## src/rtl/lzc_pipe.sv

```systemverilog
`default_nettype none
// ============================================================================
// Module   : lzc_pipe
// Brief    : Two-stage elastic leading/trailing-zero counter. It produces a
//            segmented count, a one-hot position and an all-zero flag.
// Revision : 1.0 - initial release
// ============================================================================
module lzc_pipe #(
    parameter int WIDTH     = 32,
    parameter int SEG_WIDTH = 8,
    parameter int TAG_W     = 1
) (
    input  logic                        clk_i,
    input  logic                        rst_i,
    input  logic                        in_valid_i,
    output logic                        in_ready_o,
    input  logic [WIDTH-1:0]            in_data_i,
    input  logic                        in_dir_i,
    input  logic [TAG_W-1:0]            in_tag_i,
    output logic                        out_valid_o,
    input  logic                        out_ready_i,
    output logic [$clog2(WIDTH+1)-1:0]  out_cnt_o,
    output logic [WIDTH-1:0]            out_onehot_o,
    output logic                        out_zero_o,
    output logic [TAG_W-1:0]            out_tag_o
);

    localparam int c_NSEG = WIDTH / SEG_WIDTH;
    localparam int c_CW   = $clog2(WIDTH + 1);
    localparam int c_LCW  = $clog2(SEG_WIDTH + 1);

    generate
        if ((WIDTH < 2) || (SEG_WIDTH < 2) || ((WIDTH % SEG_WIDTH) != 0)) begin : g_param_err
            $error("lzc_pipe: WIDTH and SEG_WIDTH must be >= 2 and WIDTH a multiple of SEG_WIDTH");
        end
    endgenerate

    // ------------------------------------------------------------------
    // Flow control
    // ------------------------------------------------------------------
    logic r_s1_valid;
    logic r_s2_valid;
    logic w_s1_adv;
    logic w_s2_adv;

    assign w_s2_adv   = ~r_s2_valid | out_ready_i;
    assign w_s1_adv   = ~r_s1_valid | w_s2_adv;
    assign in_ready_o = w_s1_adv & ~rst_i;

    // ------------------------------------------------------------------
    // Stage 1 combinational: per-segment local scan in both directions
    // ------------------------------------------------------------------
    logic [c_NSEG-1:0]                 w_seg_zero;
    logic [c_NSEG-1:0][c_LCW-1:0]      w_seg_cnt;
    logic [c_NSEG-1:0][SEG_WIDTH-1:0]  w_seg_oh;

    generate
        for (genvar j = 0; j < c_NSEG; j++) begin : g_seg
            logic [SEG_WIDTH-1:0] w_bits;
            logic                 w_lfound;
            logic                 w_tfound;
            logic [c_LCW-1:0]     w_lcnt;
            logic [c_LCW-1:0]     w_tcnt;
            logic [SEG_WIDTH-1:0] w_loh;
            logic [SEG_WIDTH-1:0] w_toh;

            assign w_bits = in_data_i[j*SEG_WIDTH +: SEG_WIDTH];

            always_comb begin
                w_lfound = 1'b0;
                w_tfound = 1'b0;
                w_lcnt   = c_LCW'(SEG_WIDTH);
                w_tcnt   = c_LCW'(SEG_WIDTH);
                w_loh    = '0;
                w_toh    = '0;
                for (int i = 0; i < SEG_WIDTH; i++) begin
                    if (!w_lfound && w_bits[SEG_WIDTH-1-i]) begin
                        w_lfound               = 1'b1;
                        w_lcnt                 = c_LCW'(i);
                        w_loh[SEG_WIDTH-1-i]   = 1'b1;
                    end
                    if (!w_tfound && w_bits[i]) begin
                        w_tfound = 1'b1;
                        w_tcnt   = c_LCW'(i);
                        w_toh[i] = 1'b1;
                    end
                end
            end

            assign w_seg_zero[j] = ~|w_bits;
            assign w_seg_cnt[j]  = in_dir_i ? w_tcnt : w_lcnt;
            assign w_seg_oh[j]   = in_dir_i ? w_toh  : w_loh;
        end
    endgenerate

    // ------------------------------------------------------------------
    // Stage 1 registers
    // ------------------------------------------------------------------
    logic [c_NSEG-1:0]                 r_s1_zero;
    logic [c_NSEG-1:0][c_LCW-1:0]      r_s1_cnt;
    logic [c_NSEG-1:0][SEG_WIDTH-1:0]  r_s1_oh;
    logic                              r_s1_dir;
    logic [TAG_W-1:0]                  r_s1_tag;

    always_ff @(posedge clk_i) begin
        if (rst_i) begin
            r_s1_valid <= 1'b0;
            r_s1_zero  <= '0;
            r_s1_cnt   <= '0;
            r_s1_oh    <= '0;
            r_s1_dir   <= 1'b0;
            r_s1_tag   <= '0;
        end else if (w_s1_adv) begin
            r_s1_valid <= in_valid_i;
            if (in_valid_i) begin
                r_s1_zero <= w_seg_zero;
                r_s1_cnt  <= w_seg_cnt;
                r_s1_oh   <= w_seg_oh;
                r_s1_dir  <= in_dir_i;
                r_s1_tag  <= in_tag_i;
            end
        end
    end

    // ------------------------------------------------------------------
    // Stage 2 combinational: pick the first non-zero segment
    // ------------------------------------------------------------------
    logic             w_lead_found;
    logic             w_trail_found;
    logic [c_CW-1:0]  w_lead_cnt;
    logic [c_CW-1:0]  w_trail_cnt;
    logic [WIDTH-1:0] w_lead_oh;
    logic [WIDTH-1:0] w_trail_oh;
    logic             w_all_zero;

    always_comb begin
        w_lead_found  = 1'b0;
        w_trail_found = 1'b0;
        w_lead_cnt    = c_CW'(WIDTH);
        w_trail_cnt   = c_CW'(WIDTH);
        w_lead_oh     = '0;
        w_trail_oh    = '0;
        // p counts the all-zero segments already skipped in scan order
        for (int p = 0; p < c_NSEG; p++) begin
            if (!w_lead_found && !r_s1_zero[c_NSEG-1-p]) begin
                w_lead_found = 1'b1;
                w_lead_cnt   = c_CW'(p * SEG_WIDTH) + c_CW'(r_s1_cnt[c_NSEG-1-p]);
                w_lead_oh[(c_NSEG-1-p)*SEG_WIDTH +: SEG_WIDTH] = r_s1_oh[c_NSEG-1-p];
            end
            if (!w_trail_found && !r_s1_zero[p]) begin
                w_trail_found = 1'b1;
                w_trail_cnt   = c_CW'(p * SEG_WIDTH) + c_CW'(r_s1_cnt[p]);
                w_trail_oh[p*SEG_WIDTH +: SEG_WIDTH] = r_s1_oh[p];
            end
        end
    end

    assign w_all_zero = &r_s1_zero;

    // ------------------------------------------------------------------
    // Stage 2 registers drive the outputs directly
    // ------------------------------------------------------------------
    logic [c_CW-1:0]  r_s2_cnt;
    logic [WIDTH-1:0] r_s2_oh;
    logic             r_s2_zero;
    logic [TAG_W-1:0] r_s2_tag;

    always_ff @(posedge clk_i) begin
        if (rst_i) begin
            r_s2_valid <= 1'b0;
            r_s2_cnt   <= '0;
            r_s2_oh    <= '0;
            r_s2_zero  <= 1'b0;
            r_s2_tag   <= '0;
        end else if (w_s2_adv) begin
            r_s2_valid <= r_s1_valid;
            if (r_s1_valid) begin
                r_s2_cnt  <= r_s1_dir ? w_trail_cnt : w_lead_cnt;
                r_s2_oh   <= r_s1_dir ? w_trail_oh  : w_lead_oh;
                r_s2_zero <= w_all_zero;
                r_s2_tag  <= r_s1_tag;
            end
        end
    end

    assign out_valid_o  = r_s2_valid;
    assign out_cnt_o    = r_s2_cnt;
    assign out_onehot_o = r_s2_oh;
    assign out_zero_o   = r_s2_zero;
    assign out_tag_o    = r_s2_tag;

endmodule
`default_nettype wire

```

## config.mk

```make
export PLATFORM = ihp-sg13g2
export DESIGN_NAME = lzc_pipe
export DESIGN_NICKNAME = d
export VERILOG_FILES = /design/src/rtl/lzc_pipe.sv
export SDC_FILE = /design/constraint.sdc
export NUM_CORES = 1
export LEC_CHECK = 0
export BUFFER_PORTS_ARGS = -buffer_cell sg13g2_buf_2
export CAP_MARGIN = 20
export CORE_MARGIN = 20
export CORE_UTILIZATION = 41
export DETAILED_ROUTE_END_ITERATION = 7
export GPL_ROUTABILITY_DRIVEN = 0
export PLACE_DENSITY = 0.66
export SYNTH_ARGS = -nofsm -noshare
export SYNTH_HDL_FRONTEND = slang
export SYNTH_SLANG_ARGS = --single-unit
```

## constraint.sdc

```tcl
create_clock -name clk_i -period 2.1 [get_ports clk_i]
set_input_delay 0.105 -clock clk_i [delete_from_list [all_inputs] [get_ports clk_i]]
set_output_delay 0.105 -clock clk_i [all_outputs]
set_load 0.02 [all_outputs]
```

==> out/metrics.csv <==
metric;value;unit
status;finished, violations left;
failing checks;max-fanout violations;
max-fanout violation count;1;
placed cell count;802;
Crit Path Max Fanout;8;
Post-Syn Area;9538;um2
Max-slew headroom;86.47;%
Tcrit/Tclk final;64.28;%
HP Class;in -> reg;
CTS H-tree depth;4;
Slew Viols, Final;0;
First-pass DRT Iterations;4;
io pins;80;
Ant. Diodes;0;
initial antenna violation count;0;
PortBufs;79;
non-filler cells, final;827;
post-synth cell types;32;
Pleak;0.7265;uW
drt wl/cell;24.31;um
endpoints failing hold;0;
chip width;192.5;um
Compound-Gate Fraction of Synth Area;16.52;%
largest net degree at the start of global routing;17;
Critical Path RT;2.27;ns
clk buf depth;2;
Final ANT Viol Nets;0;
via count;4868;
post-synthesis sequential area ratio;47.26;%
FP Rows;39;
Setup crit start kind;register;
Critical R2R Launch;out_valid_o;
CTS buffer count;17;
PostCTS Resize Cnt;0;
Setup CP Type;reg -> reg;
well tap count;0;
total grt overflow;0;
post-route setup TNS;0;ns
RSZ-0062 raised after global routing;no;
Area Growth Syn to Fin;20.70;%
Iteration-0 DRC Markers;301;
Vias per Instance;5.886;
Synth area leaders;dfrbpq_1 47%, a21oi_1 6.9%, nand3_1 5.6%;
synth warn;1;
MaxCap Viol Count;0;
pwr dens;383.2;nW/um2
hpwl dp;15870;um
Critical Path Start;out_valid_o;
layout cell share with drive strength beyond 1;13.30;%
Synth area leader;dfrbpq_1;
Overall Global Routing Usage;7.497;%
post-synthesis mux area share;0.7800;%
Synth top area share;47.26;%
clock latency on the worst-skew pair;0.30;ns
Die H;192.5;um
reg2reg end;out_onehot_o[3];
arrival time worst endpoint;1.52;ns
top_reg_cell synth;dfrbpq_1;
min cycle time layout;1.350;ns
Starting Density;42.52;%
CTS tree;done;
flop2flop setup slack;0.75;ns
Least-Margin Pin Slew;0.3394;ns
WL final;20100;um
# DRC;0;
count leader, synth;dfrbpq_1;
vias in the first global route;5121;
Root Buffer;buf_8;
Simple-Gate Fraction of Synth Area;27.49;%
Post-synth top cells;92 x dfrbpq_1, 73 x a21oi_1, 69 x nor2_1;
Peak VDD IR;22690;uV
XOR/XNOR share of the synthesized area;0;%
Post-Syn Instances;638;
R2R depth;7;
largest family of logic cells by synthesized area;simple AND/OR/NAND/NOR gates;
Nets;863;
CP Capture Point;out_onehot_o[3];
post-synthesis area per instance;14.95;um2
first-pass GRT wire length;31750;um
clock-pin transition on the worst setup and hold timing paths;0.03;ns
final setup vio count;0;
Core ar.;22430;um2
Fmax;0.7408;GHz
Synth Register Bits;92;
clock sink count;92;
Final Util;51.32;%
Worst setup EP type;register;
Worst Skew;0.004419;ns
DIE AREA;37070;um2
==> area by class of cell <==
cell class                      count  area [um2]
Fill cell                        1350       10920
Sequential cell                    92        4507
Multi-Input combinational cell    464        4273
Timing Repair Buffer              137        1179
Clock buffer                       17       749.3
Tie cell                           92       667.7
Inverter                           21       114.3
Clock inverter                      4       21.77
==> worst min-delay path by stage <==
stage                       start            to  slack (ns)  cells after the start
floorplan              in_valid_i    r_s1_valid        0.21                      2
global placement            rst_i    out_zero_o        0.28                      2
detailed placement          rst_i  out_cnt_o[5]        0.29                      2
CTS                 in_data_i[29]   r_s1_oh[29]      0.0009                      3
global route        in_data_i[25]   r_s1_oh[25]       0.003                      3
finish              in_data_i[12]   r_s1_oh[12]        0.03                      3
==> worst max-delay path, cell delays in order (launching register included) <==
cell and delay, ns:
dfrbpq_1 0.19, nand2b_1 0.10, nand2_1 0.18, buf_1 0.17, buf_1 0.19, buf_1 0.21, nand2_1 0.09, a21oi_1 0.08
==> layer usage <==
metal | share of wire (%) | wire length (um) | track usage, %
Metal2 | 54 | 10780 | 19.20
Metal3 | 44 | 8748 | 11.47
Metal4 | 2.8 | 557 | 0.2310
Metal5 | 0.070 | 14 | 0
==> placed cells by master (no fill, tap or decap), types with 8 or more instances in the layout <==
master	synthesis	layout
tiehi	1	92
a21oi_1	73	73
a221oi_1	9	9
buf_16	0	16
inv_1	21	25
a22oi_1	29	29
dfrbpq_1	92	92
nand2b_1	14	14
nand3b_1	8	8
o21ai_1	46	46
buf_2	22	82
nor2b_1	12	12
and2_1	12	12
nor2_1	69	69
nand3_1	59	59
buf_1	22	51
nand2_1	66	66
nor3_1	26	26
==> report_power, final <==
part / total (uW) / internal (uW) / switching [uW]
sequential: 2430 / 2420 / 14.8
clock: 1690 / 1150 / 539
combinational: 292 / 98.2 / 193
total: 4410 / 3660 / 747
==> per-stage QoR <==
stage | hold slack (ns) | area, um2 | setup slack (ns) | power (uW)
2_1_floorplan | 0.2083 | 10200 | 1.107 | 2653
3_3_place_gp | 0.2814 | 10680 | 0.8123 | 2731
3_5_place_dp | 0.2860 | 10680 | 0.7484 | 2738
4_1_cts | 0.0009396 | 11510 | 0.7390 | 4447
5_1_grt | 0.003403 | 11510 | 0.5875 | 4552
6_report | 0.03136 | 11510 | 0.7500 | 4412
==> cells by family after synthesis <==
logic type             Yosys count
AND/OR/NAND/NOR                299
AO/OA/AOI/OAI                  161
flip-flops                      92
buffers and inverters           81
multiplexers                     4
other                            1
==> what timing repair did <==
item / 4_1_cts / 5_1_grt
endpoints found under the hold margin: 7 / 0
hold buffers: 4 / 0
setup buffers: 0 / 0
==> registers in the layout, indices dropped and copies added (netlist names), 4 cells and up <==
register and flops:
out_cnt_o 6, r_s1_zero 4, r_s1_oh 32, out_onehot_o 32, r_s1_cnt 12
(Power assumes the default switching activity.)
